<file path="src/rtl/sub_nbit_serial.sv">
// sub_nbit_serial -- multi-cycle add/subtract unit, CHUNK bits per clock.
//
// Operands are latched on an in_valid/in_ready handshake, then processed
// LSB chunk first. The carry between chunks lives in a register. Once the
// final chunk is written, the result is held under out_valid until the
// consumer takes it with out_ready. Only one transaction is in flight.
//
// Parameters:
//   WIDTH  operand/result width; must be a multiple of CHUNK
//   CHUNK  bits computed per clock; N = WIDTH/CHUNK cycles per operation
//
// Ports:
//   clk        clock, rising edge
//   rst        asynchronous reset, active high
//   in_valid   operands valid            in_ready  unit idle, can accept
//   A, B       unsigned operands         op_sub    1: A-B, 0: A+B
//   out_valid  result valid              out_ready consumer accepts result
//   D          result mod 2^WIDTH
//   B_out      sub: borrow (A < B); add: carry out of MSB
//   V          (only with SUB_OVERFLOW_EN) two's-complement overflow
//
// Optional feature macro: SUB_OVERFLOW_EN adds port V.

module sub_nbit_serial_chunk_add #(
  parameter int CHUNK = 4
) (
  input  logic [CHUNK-1:0] i_a,
  input  logic [CHUNK-1:0] i_b,
  input  logic             i_cin,
  output logic [CHUNK-1:0] o_sum,
  output logic             o_cout
);
  logic [CHUNK:0] w_full;

  assign w_full = {1'b0, i_a} + {1'b0, i_b} + {{CHUNK{1'b0}}, i_cin};
  assign o_sum  = w_full[CHUNK-1:0];
  assign o_cout = w_full[CHUNK];
endmodule

module sub_nbit_serial #(
  parameter int WIDTH = 8,
  parameter int CHUNK = 4
) (
  input  logic             clk,
  input  logic             rst,
  input  logic             in_valid,
  output logic             in_ready,
  input  logic [WIDTH-1:0] A,
  input  logic [WIDTH-1:0] B,
  input  logic             op_sub,
  output logic             out_valid,
  input  logic             out_ready,
  output logic [WIDTH-1:0] D,
  output logic             B_out
`ifdef SUB_OVERFLOW_EN
  ,
  output logic             V
`endif
);
  localparam int N  = WIDTH / CHUNK;
  localparam int KW = (N > 1) ? $clog2(N) : 1;

  typedef enum logic [1:0] {S_IDLE, S_BUSY, S_DONE} state_t;

  state_t           r_state;
  state_t           w_next;
  logic [WIDTH-1:0] r_a;
  logic [WIDTH-1:0] r_b;      // already complemented for subtract
  logic             r_sub;
  logic             r_carry;
  logic [KW-1:0]    r_k;
  logic [WIDTH-1:0] r_d;
  logic             r_bout;

  logic             w_accept;
  logic             w_last;
  logic [CHUNK-1:0] w_a_chunk;
  logic [CHUNK-1:0] w_b_chunk;
  logic [CHUNK-1:0] w_sum;
  logic             w_cout;

  assign in_ready  = (r_state == S_IDLE);
  assign out_valid = (r_state == S_DONE);
  assign D         = r_d;
  assign B_out     = r_bout;

  assign w_accept  = in_valid & in_ready;
  assign w_last    = (r_k == KW'(N - 1));
  assign w_a_chunk = r_a[r_k*CHUNK +: CHUNK];
  assign w_b_chunk = r_b[r_k*CHUNK +: CHUNK];

  sub_nbit_serial_chunk_add #(.CHUNK(CHUNK)) u_add (
    .i_a    (w_a_chunk),
    .i_b    (w_b_chunk),
    .i_cin  (r_carry),
    .o_sum  (w_sum),
    .o_cout (w_cout)
  );

  // State register
  always_ff @(posedge clk or posedge rst) begin
    if (rst) r_state <= S_IDLE;
    else     r_state <= w_next;
  end

  // Next state
  always_comb begin
    w_next = r_state;
    case (r_state)
      S_IDLE:  if (w_accept)  w_next = S_BUSY;
      S_BUSY:  if (w_last)    w_next = S_DONE;
      S_DONE:  if (out_ready) w_next = S_IDLE;
      default: w_next = S_IDLE;
    endcase
  end

  // Datapath. Subtract is A + ~B + 1: the +1 enters as the initial carry,
  // so the complement covers the full width and no carry is lost.
  always_ff @(posedge clk or posedge rst) begin
    if (rst) begin
      r_a     <= '0;
      r_b     <= '0;
      r_sub   <= 1'b0;
      r_carry <= 1'b0;
      r_k     <= '0;
      r_d     <= '0;
      r_bout  <= 1'b0;
    end else begin
      case (r_state)
        S_IDLE: if (w_accept) begin
          r_a     <= A;
          r_b     <= op_sub ? ~B : B;
          r_sub   <= op_sub;
          r_carry <= op_sub;
          r_k     <= '0;
        end
        S_BUSY: begin
          r_d[r_k*CHUNK +: CHUNK] <= w_sum;
          r_carry                 <= w_cout;
          if (w_last) begin
            r_k    <= '0;
            // carry out of A + ~B + 1 is set exactly when no borrow occurred
            r_bout <= r_sub ? ~w_cout : w_cout;
          end else begin
            r_k <= r_k + KW'(1);
          end
        end
        default: ;
      endcase
    end
  end

`ifdef SUB_OVERFLOW_EN
  logic r_v;
  logic w_cmsb;

  // Carry into the MSB recovered from the MSB sum bit: s = a ^ b ^ c_in.
  assign w_cmsb = w_a_chunk[CHUNK-1] ^ w_b_chunk[CHUNK-1] ^ w_sum[CHUNK-1];
  assign V      = r_v;

  always_ff @(posedge clk or posedge rst) begin
    if (rst)                          r_v <= 1'b0;
    else if (r_state == S_BUSY && w_last) r_v <= w_cmsb ^ w_cout;
  end
`endif

endmodule

</file>
<file path="config.mk">
export PLATFORM = ihp-sg13g2
export DESIGN_NAME = sub_nbit_serial
export DESIGN_NICKNAME = d
export VERILOG_FILES = /design/src/rtl/sub_nbit_serial.sv
export SDC_FILE = /design/constraint.sdc
export NUM_CORES = 1
export LEC_CHECK = 0
export BUFFER_PORTS_ARGS = -buffer_cell sg13g2_buf_4
export CORE_MARGIN = 20
export CORE_UTILIZATION = 59
export DETAILED_ROUTE_END_ITERATION = 8
export PLACE_DENSITY = 0.95
export SETUP_SLACK_MARGIN = 0.1
export SKIP_CTS_REPAIR_TIMING = 1
export SLEW_MARGIN = 20
export SYNTH_ARGS = -nofsm -noshare
export SYNTH_HDL_FRONTEND = slang
export SYNTH_SLANG_ARGS = --single-unit
export TNS_END_PERCENT = 20
</file>
<file path="constraint.sdc">
create_clock -name clk -period 2.9 [get_ports clk]
set_input_delay 0.29 -clock clk [delete_from_list [all_inputs] [get_ports clk]]
set_output_delay 0.29 -clock clk [all_outputs]
set_load 0.01 [all_outputs]
</file>
==> results of run 1 <==
[area by class of cell]
class,instances,area share
Clock buffer,9,0.03795
Clock inverter,2,0.003163
Inverter,3,0.004744
Multi-Input combinational cell,115,0.3711
Sequential cell,30,0.4270
Timing Repair Buffer,43,0.1560
[where the power goes]
part	switching [mW]	internal, mW
clock	0.0968	0.115
combinational	0.351	0.378
sequential	0.113	0.846
[stage by stage]
| stage | instances | setup slack (ns) | instance area [µm²] | utilization | total power [mW] |
|---|---|---|---|---|---|
| final | 202 | 1.579 | 3442 | 0.7696 | 1.900 |
| after global placement | 191 | 1.692 | 3300 | 0.7379 | 1.643 |
| after global routing | 202 | 1.415 | 3442 | 0.7696 | 2.025 |
| after CTS | 202 | 1.561 | 3442 | 0.7696 | 1.910 |
| after floorplan | 154 | 1.829 | 2883 | - | 1.506 |
| after detailed placement | 191 | 1.614 | 3300 | 0.7379 | 1.687 |
[routing by layer]
layer   share of wire  vias up  GRT usage
Metal1              -      648          -
Metal2           0.54      554     0.1682
Metal3           0.40       43    0.09010
Metal4          0.059        0   0.005134
Metal5              0        -          0
[flip-flops by register name (all words and copies together), names as in the netlist]
register / cells
r_k: 1
r_carry: 1
r_b: 8
D: 8
r_state: 2
r_a: 8
r_sub: 1
B_out: 1
[worst paths after layout]
| path | start | end | slack [ns] | cells past startpoint |
|---|---|---|---|---|
| min in group asynchronous | rst | r_b[5] | 0.50 | 3 |
| min | A[0] | r_a[0] | 0.26 | 2 |
| max | r_k | B_out | 1.58 | 7 |
| min reg2reg | r_b[1] | r_b[1] | 0.28 | 2 |
| max reg2reg | r_k | B_out | 1.58 | 7 |
| max in group asynchronous | rst | B_out | 2.09 | 4 |
[placed cells by master (no fill, tap or decap), drive strengths merged]
master and n:
a21o 1, a21oi 8, a221oi 1, a22oi 1, and4 1, buf 52
dfrbpq 30, inv 5, mux2 14, nand2 19, nand2b 1, nand3 2
nand3b 2, nor2 12, nor2b 3, nor3 8, nor4 3, o21ai 16
or2 2, xnor2 16, xor2 5
[cell families after synthesis]
group	count (synthesis)
AO/OA/AOI/OAI	27
XOR/XNOR	21
buffers and inverters	9
flip-flops	30
multiplexers	14
AND/OR/NAND/NOR	53
[critical path: stages (launching register included)]
cell and delay [ns]:
sg13g2_dfrbpq_1 0.19, sg13g2_buf_1 0.15, sg13g2_nand3b_1 0.18, sg13g2_and4_1 0.15, sg13g2_nor2b_1 0.08, sg13g2_a221oi_1 0.22
sg13g2_xnor2_1 0.15, sg13g2_o21ai_1 0.08
==> run metrics, run 1 <==
status=completed; type of element capturing the critical path=register; root buffer cell=sg13g2_buf_4; share of the clock period used by the worst path after layout=0.4555; power density cells=between 500 and 600 nW/µm²; most used standard cell by instance count after synthesis=sg13g2_dfrbpq_1; slew of the pin with the lowest slew margin=between 0.2 and 0.25 ns; Clock Skews=0.003819 ns; Std-Cell Rows=17; Metal2 routed wirelength after detailed routing=approximately 2700 µm; n_taps=0; number of max-cap violations=0; weighted congestion at the end of routability-driven global placement=between 0.5 and 0.6; critical path data arrival time=roughly 1.4 ns; antenna violations before repair=0; fraction of the mapped netlist area in simple logic gates=0.1599; top cells by area, synth=sg13g2_dfrbpq_1 (51%), sg13g2_mux2_1 (8.2%), sg13g2_xnor2_1 (8.1%), sg13g2_o21ai_1 (5.0%), sg13g2_nand2_1 (4.8%); pins over their fanout limit=0; area leader, netlist=sg13g2_dfrbpq_1; largest net degree at the start of global routing=9; Top FF cell, synth=sg13g2_dfrbpq_1; TritonCTS clock tree=built; kind of critical path=register to register; post-synthesis area per instance=around 19 µm²; worst rel slew slack=0.9081; Achievable Freq=757.0 MHz; number of antenna diodes=0; antenna viol nets, final=0; clock tree sinks=30; number of nets in the layout=about 220; all-layer global routing usage=0.06312; width of the die=109.9 µm; post-synthesis cell count=~150; Max VDD drop=between 4 and 5 mV; P_leak=around 94 nW; Filler Cells Inserted=roughly 170; type of the worst min-delay path=input port to register; Storage cell area=between 1000 and 1500 µm²; clock-pin slew of the registers on the worst-case setup and hold paths=0.04 ns; number of search-and-repair iterations in the first detailed-routing pass=4; xor/xnor share of the synthesized area=0.1057; multiplexer share of the synthesized area=0.08874; Initial Util=0.6446; worst skew pair latency=0.22 ns; accumulated negative setup slack=0 ns; boundary pin count=32; multi-input gate area in the final layout=1277 µm²; compound-gate portion of the synthesized area=0.08872; Vert. Die Dim=roughly 110 µm; most frequent cells after synthesis=sg13g2_dfrbpq_1 (30), sg13g2_nand2_1 (19), sg13g2_o21ai_1 (16), sg13g2_xnor2_1 (16), sg13g2_mux2_1 (13); share of the synthesized area in the top cell type=0.5098; number of distinct standard cells referenced by the synthesized netlist=25; startpoint type of the worst setup path=register; largest fanout on the critical path=8; Yosys warning total=1; Overflow after GRT=0; maximum buffer depth of the clock tree=2; combinational family with the most area after synthesis=simple AND/OR/NAND/NOR gates; area enclosed by the die boundary=12080 µm²; Initial DRC Count=78; hold_ws=about 0.26 ns; WP data required=roughly 3 ns; H-tree depth reported by CTS=3; total of buffers placed on input and output ports=31; number of hold-slack violations in the final timing report=0; Post-DP HPWL=slightly below 4000 µm; setup violation total in the final timing report=0; first-pass GRT wire length=between 8000 and 9000 µm; Syn-to-layout area delta=19.38%; total length of routed wires=just over 5000 µm; unrepaired setup endpoints after global routing=no; sequential-to-total area share from yosys stat=0.5098; share of post-route cells with drive strength above 1=0.2178; post-route DRC violation count=0; Detail Route Metal4 WL=~300 µm; total via count after detailed routing=1245; cts bufs inserted=9; wire length per cell after detailed routing=24.97 µm; number of global-route vias before repair=around 1.3k; cell area after synthesis=2883 µm²; final slew viol count=0; Metal3 WL post-DR=~2000 µm; Floorplan Core Area=4473 µm²; vias per cell=6.163; Final min period=around 1.3 ns; number of synthesized register bits=30; Synth Net Count=175
No activity file was read; power rests on OpenSTA's default activity.
==> run 2, diff against run 1 <==
Settings changed: CORE_UTILIZATION 59 to 50, PLACE_DENSITY 0.95 to 0.86.
Clock period 2.9 ns to 1.1 ns, I/O delays scaled along.
==> run 2 against run 1 <==
Against the previous run: the flow now finishes with violations (setup timing); sequential power increased to 2.7 times the previous value; global-route usage is 0.90 points lower; critical path depth grew 1.
==> run metrics, run 2 (synthesis gave the netlist of run 1 again) <==
Post-DP HPWL=3976 µm (+1.5%); number of global-route vias before repair=1323 (+2.6%); kind of critical path=register to register; startpoint of the most critical register-to-register path=r_k; clock tree sinks=30 (unchanged); first-pass GRT wire length=8150 µm (-1.7%); Placed Instance Area=3404 µm² (+3.1%); Std-Cell Rows=19 (+2); Pwr Total=5.458 mW (+190%); accumulated negative setup slack=-0.2637 ns (-0.2637 ns); number of max-cap violations=0 (unchanged); Overflow after GRT=0 (unchanged); commonest non-fill, non-tap cell in the layout=sg13g2_buf_4; number of antenna diodes=0 (unchanged); type of the worst min-delay path=input port to register; WP data required=1.20 ns (-1.79 ns); violated checks=setup timing; Filler Cells Inserted=240 (+45%); H-tree depth reported by CTS=3 (unchanged); CP Launch Point=r_k; setup violation total in the final timing report=7 (+7); worst-case register-to-register setup slack=-0.06 ns (-1.64 ns); crit path cell chain=buf_8 > o21ai_1 > nor2_2 > o21ai_1 > a221oi_1 > buf_1 > nand2_2 > nand2_2; Max VDD drop=9.928 mV (+140%); boundary pin count=32 (unchanged); unrepaired setup endpoints after global routing=yes; worst reg-to-reg path cell count=8 (+1); Initial Util=0.5327 (-0.1119); weighted congestion at the end of routability-driven global placement=0.5311 (+1.9%); total length of routed wires=5208 µm (+3.3%); share of the clock period used by the worst path after layout=1.051 (+0.5958); worst skew pair latency=0.22 ns (about the same); total of buffers placed on input and output ports=31 (unchanged); status=finished, violations left; antenna violations before repair=0 (unchanged); reg-to-reg critical path endpoint=r_carry; biggest cell delay along the critical path=0.25 ns (+0.03 ns); number of nets in the layout=240 (+7.6%); critical path data arrival time=1.26 ns (-0.15 ns); pins over their fanout limit=0 (unchanged); vias per cell=5.915 (-4.0%); width of the die=115.9 µm (+5.5%); slew of the pin with the lowest slew margin=0.2246 ns (-0.005834 ns); startpoint type of the worst setup path=register; Floorplan Core Area=5412 µm² (+21%); total via count after detailed routing=1325 (+6.4%); count of cell instances traversed by the critical path=8 (+1); most used cells in the layout excluding fill and tap cells=sg13g2_buf_4 (40), sg13g2_buf_1 (26), sg13g2_dfrbpq_1 (25); all-layer global routing usage=0.05415 (-0.008973); Initial DRC Count=83 (+6.4%); root buffer cell=sg13g2_buf_4; wire length per cell after detailed routing=23.25 µm (-6.9%); number of search-and-repair iterations in the first detailed-routing pass=4 (unchanged); Vert. Die Dim=115.9 µm (+5.5%); area enclosed by the die boundary=13440 µm² (+11%); clock-pin slew of the registers on the worst-case setup and hold paths=0.04 ns (about the same); power density cells=1468 nW/µm² (+170%); pre-CTS worst setup slack=-0.02528 ns (-1.640 ns); Crit path buffers/inverters=2 (+1); destination of the critical timing path=r_carry; cts bufs inserted=9 (unchanged); number of hold-slack violations in the final timing report=0 (unchanged); antenna viol nets, final=0 (unchanged); largest net degree at the start of global routing=9 (unchanged); worst rel slew slack=0.9104 (+0.002326); n_taps=0 (unchanged); cell family with the largest share of critical-path delay=compound AO/OA/AOI/OAI gates; Worst Slack Setup Final=-0.05652 ns (-1.635 ns); Clock Skews=0.007860 ns (+0.004041 ns); Final min period=1.157 ns (-0.1646 ns); post-route cell area=3718 µm² (+8.0%); Syn-to-layout area delta=28.95%; share of post-route cells with drive strength above 1=0.2946 (+0.07682); maximum buffer depth of the clock tree=2 (unchanged); Achievable Freq=864.7 MHz (+14%); type of element capturing the critical path=register; final slew viol count=0 (unchanged); TritonCTS clock tree=built; largest fanout on the critical path=8 (unchanged); CP max-delay cell=sg13g2_dfrbpq_2; post-route DRC violation count=0 (unchanged); P_leak=137.9 nW (+46%)
==> run 2: cell types whose count changed in the layout (fill, tap and decap cells not counted), moves of 2 or more <==
cell / before / now
sg13g2_buf_1: 12 / 26
sg13g2_buf_2: 0 / 5
sg13g2_dfrbpq_1: 30 / 25
sg13g2_dfrbpq_2: 0 / 5
sg13g2_buf_8: 0 / 3
sg13g2_nand2_1: 19 / 16
sg13g2_nand2_2: 0 / 3
sg13g2_a21oi_1: 8 / 6
sg13g2_a21oi_2: 0 / 2
sg13g2_nor4_1: 3 / 1
sg13g2_nor4_2: 0 / 2
==> run 2: power breakdown <==
group          switching [mW]  internal, mW
combinational            1.05          1.22
clock                   0.273         0.355
sequential              0.306          2.25
==> run 2: cell type report <==
cell class	instances	area, µm²	share of cell area
Multi-Input combinational cell	115	1326	0.3568
Clock buffer	14	166.9	0.04490
Clock inverter	2	10.89	0.002928
Timing Repair Buffer	60	718.5	0.1933
Sequential cell	30	1479	0.3978
Inverter	3	16.33	0.004392
==> run 2: stage by stage <==
step	instances	util	hold slack (ns)
finish	224	0.6869	0.08403
global route	224	0.6869	0.06697
CTS	220	0.6618	0.07713
detailed placement	204	0.6289	0.2797
global placement	204	0.6289	0.2735
floorplan	154	-	0.2380
==> run 2: how the worst min path moves through the flow <==
stage	startpoint	end	cells after the start
final	A[1]	r_a[1]	2
after global placement	D[5]	D[5]	2
after global routing	A[1]	r_a[1]	2
after floorplan	out_ready	r_state[1]	2
after detailed placement	D[5]	D[5]	2
after CTS	A[1]	r_a[1]	2
==> run 2: metal layers <==
metal	part of all wire	GRT usage	routed length (µm)	vias to the layer above
Metal4	0.025	0	130	2
Metal5	0.0035	0	18	-
Metal2	0.55	0.1401	2883	604
Metal1	-	-	-	684
Metal3	0.42	0.08366	2176	35
==> run 2: worst register-to-register path, stage by stage (launching register included) <==
cell and delay, ns:
sg13g2_dfrbpq_2 0.25, sg13g2_buf_8 0.10, sg13g2_o21ai_1 0.06, sg13g2_nor2_2 0.10, sg13g2_o21ai_1 0.08, sg13g2_a221oi_1 0.22
sg13g2_buf_1 0.14, sg13g2_nand2_2 0.06, sg13g2_nand2_2 0.04
==> run 3, diff against run 2 <==
Settings changed: ABC_AREA from default to 1, CORE_UTILIZATION 50 to 49, PLACE_DENSITY 0.86 to 0.85.
==> run 3 against run 2 <==
Against the previous run: final cell count shrank 0.89%; count of clock-buffer cells in the layout stayed put; die area decreased by 2.5%; via count shrank 11%; non-clock buffer count is 5 lower; design area fell by 5.6%; setup slack got worse by 0.018 ns; the run still ends with setup timing unresolved; core utilization increased by 1.1 points; first-iteration DRC count up 2.4%; largest cell class unchanged; critical path type unchanged.
==> run metrics, run 3 <==
most used cells in the layout excluding fill and tap cells=sg13g2_buf_4 (41), sg13g2_dfrbpq_1 (29), sg13g2_buf_1 (23), sg13g2_nand2_1 (19), sg13g2_o21ai_1 (17); Clk network pwr share=0.121 (+0.006); crit path cell chain=inv_8 > nand2_2 > nand2_2 > nor2_2 > o21ai_1 > nand2_1 > nand2_2 > nand2_2 > nand3_1 > nand2_2 > nand2_2 > nand3_1 > nand2_1; share of the clock period used by the worst path after layout=1.068 (+0.01646); Clock Skews=0.007507 ns (-0.0003530 ns); setup violation total in the final timing report=4 (-3); post-synthesis cell count=156 (+1.3%); number of nets in the layout=238 (-0.83%); unrepaired setup endpoints after global routing=yes; commonest non-fill, non-tap cell in the layout=sg13g2_buf_4; cts bufs inserted=9 (unchanged); slew of the pin with the lowest slew margin=0.1882 ns (-0.03644 ns); n_taps=0 (unchanged); core occupancy in the finished layout=0.6981 (+0.01116); type of element capturing the critical path=register; largest fanout on the critical path=8 (unchanged); H-tree depth reported by CTS=3 (unchanged); power share of the combinational group=0.402 (-0.015); wire length per cell after detailed routing=21.82 µm (-6.2%); Final min period=1.175 ns (+0.01811 ns); biggest cell delay along the critical path=0.26 ns (about the same); internal power=3.611 mW (-5.6%); status=finished, violations left; power density cells=1472 nW/µm² (+0.29%); post-route DRC violation count=0 (unchanged); net switching power of the design=1.558 mW (-4.5%); worst skew pair latency=0.22 ns (about the same); Initial Util=0.5400 (+0.007358); antenna viol nets, final=0 (unchanged); most used standard cell by instance count after synthesis=sg13g2_dfrbpq_1; clock-pin slew of the registers on the worst-case setup and hold paths=0.04 ns (about the same); proportion of total power due to net switching=0.3015 (+0.002545); Overflow after GRT=0 (unchanged); largest net degree at the start of global routing=9 (unchanged); number of global-route vias before repair=1258 (-4.9%); worst rel slew slack=0.9249 (+0.01453); Worst Slack Setup Final=-0.07463 ns (-0.01811 ns); sequential-to-total area share from yosys stat=0.5411 (+0.03132); type of the worst min-delay path=input port to register; Synth Net Count=177 (+1.1%); Placed Instance Area=3273 µm² (-3.8%); total via count after detailed routing=1184 (-11%); number of hold-slack violations in the final timing report=0 (unchanged); root buffer cell=sg13g2_buf_4; clock tree sinks=30 (unchanged); number of search-and-repair iterations in the first detailed-routing pass=4 (unchanged); CP most frequent cell=sg13g2_nand2_2; first-pass GRT wire length=7776 µm (-4.6%); total of buffers placed on input and output ports=31 (unchanged); Vert. Die Dim=114.5 µm (-1.3%); post-route cell area=3511 µm² (-5.6%); share of post-route cells with drive strength above 1=0.2973 (+0.002654); cell area after synthesis=2716 µm² (-5.8%); maximum buffer depth of the clock tree=2 (unchanged); number of max-cap violations=0 (unchanged); CP max-delay cell=sg13g2_dfrbpq_2; Yosys warning total=1 (unchanged); most frequent cells after synthesis=sg13g2_dfrbpq_1 (30), sg13g2_nand2_1 (25), sg13g2_o21ai_1 (17); area enclosed by the die boundary=13100 µm² (-2.5%); violated checks=setup timing; Syn-to-layout area delta=29.26%; kind of critical path=register to register; weighted congestion at the end of routability-driven global placement=0.5347 (+0.68%); antenna violations before repair=0 (unchanged); all-layer global routing usage=0.05640 (+0.002252); vias per cell=5.333 (-9.8%); boundary pin count=32 (unchanged); Top FF cell, synth=sg13g2_dfrbpq_1; critical path data arrival time=1.28 ns (+0.02 ns); number of synthesized register bits=30 (unchanged); area leader, netlist=sg13g2_dfrbpq_1; Std-Cell Rows=18 (-1); P_leak=122.3 nW (-11%); Post-DP HPWL=3928 µm (-1.2%); power share of the sequential group=0.477 (+0.009); pins over their fanout limit=0 (unchanged); final slew viol count=0 (unchanged); number of antenna diodes=0 (unchanged); number of distinct standard cells referenced by the synthesized netlist=18 (-28%); width of the die=114.5 µm (-1.3%); Achievable Freq=851.3 MHz (-1.5%); TritonCTS clock tree=built; top cells by area, synth=sg13g2_dfrbpq_1 (54%), sg13g2_xnor2_1 (6.9%), sg13g2_nand2_1 (6.7%), sg13g2_mux2_1 (6.0%), sg13g2_o21ai_1 (5.7%); Max VDD drop=13.04 mV (+31%); WP data required=1.21 ns (about the same); total length of routed wires=4843 µm (-7.0%); share of the synthesized area in the top cell type=0.5411 (+0.03132); Floorplan Core Area=5030 µm² (-7.1%); startpoint type of the worst setup path=register; Initial DRC Count=85 (+2.4%); post-synthesis area per instance=17.41 µm² (-7.0%)
==> run 3: path summary, 6_finish.rpt <==
kind | startpoint | endpoint | slack, ns | depth (start not counted)
hold reg to reg | r_b[3] | r_b[3] | 0.29 | 2
setup reg to reg | r_k | B_out | -0.07 | 13
min in group asynchronous | rst | D[1] | 0.24 | 2
max in group asynchronous | rst | r_b[3] | 0.57 | 4
hold / removal | A[6] | r_a[6] | 0.08 | 2
setup / recovery | r_k | B_out | -0.07 | 13
==> run 3: metal layers <==
metal   track usage  wire length (µm)  part of all wire  up-vias
Metal1            -                 -                 -      654
Metal2       0.1524              2719              0.56      510
Metal4            0                99             0.020        0
Metal3      0.08201              2025              0.42       20
Metal5            0                 0                 0        -
==> run 3: power by group through the flow <==
stage | Sequential [mW] | Clock, mW | Combinational [mW]
after floorplan | 2.42 | 0 | 1.36
final | 2.46 | 0.627 | 2.08
after CTS | 2.46 | 0.643 | 1.99
after detailed placement | 2.47 | 0 | 1.98
after global placement | 2.45 | 0 | 1.88
after global routing | 2.51 | 0.692 | 2.31
==> run 3: critical path: cells and delay by family, from the launching register on <==
kind	cells	cell delay, ns
AO/OA/AOI/OAI	1	0.10
buffers and inverters	1	0.05
flip-flops	1	0.26
AND/OR/NAND/NOR	11	0.67
==> run 3: area by class of cell <==
type                       count  area [µm²]
clock buffer                  14       166.9
clock inverter                 2       10.89
fill                         234        1519
inverter                      12       78.02
multi-input combinational    109        1129
sequential                    30        1471
timing repair buffer          55       655.0
==> run 3: cell families after synthesis <==
family | count (synthesis) | share of synthesized area
AND/OR/NAND/NOR | 60 | 0.1810
flip-flops | 30 | 0.5411
buffers and inverters | 17 | 0.05611
AO/OA/AOI/OAI | 26 | 0.08684
XOR/XNOR | 14 | 0.07482
multiplexers | 9 | 0.06012
==> run 3: per-stage QoR <==
stage                     worst slack, ns  hold WS [ns]  total power, mW  TNS, ns  cells
after detailed placement         -0.05311        0.2815            4.452  -0.1446    204
final                            -0.07463       0.07779            5.169  -0.2224    222
after CTS                        -0.05524       0.07281            5.088  -0.1751    220
after global routing              -0.1783       0.06021            5.508  -0.8636    222
after floorplan                   0.05293        0.2380            3.777        0    156
after global placement            0.01721        0.2797            4.334        0    204
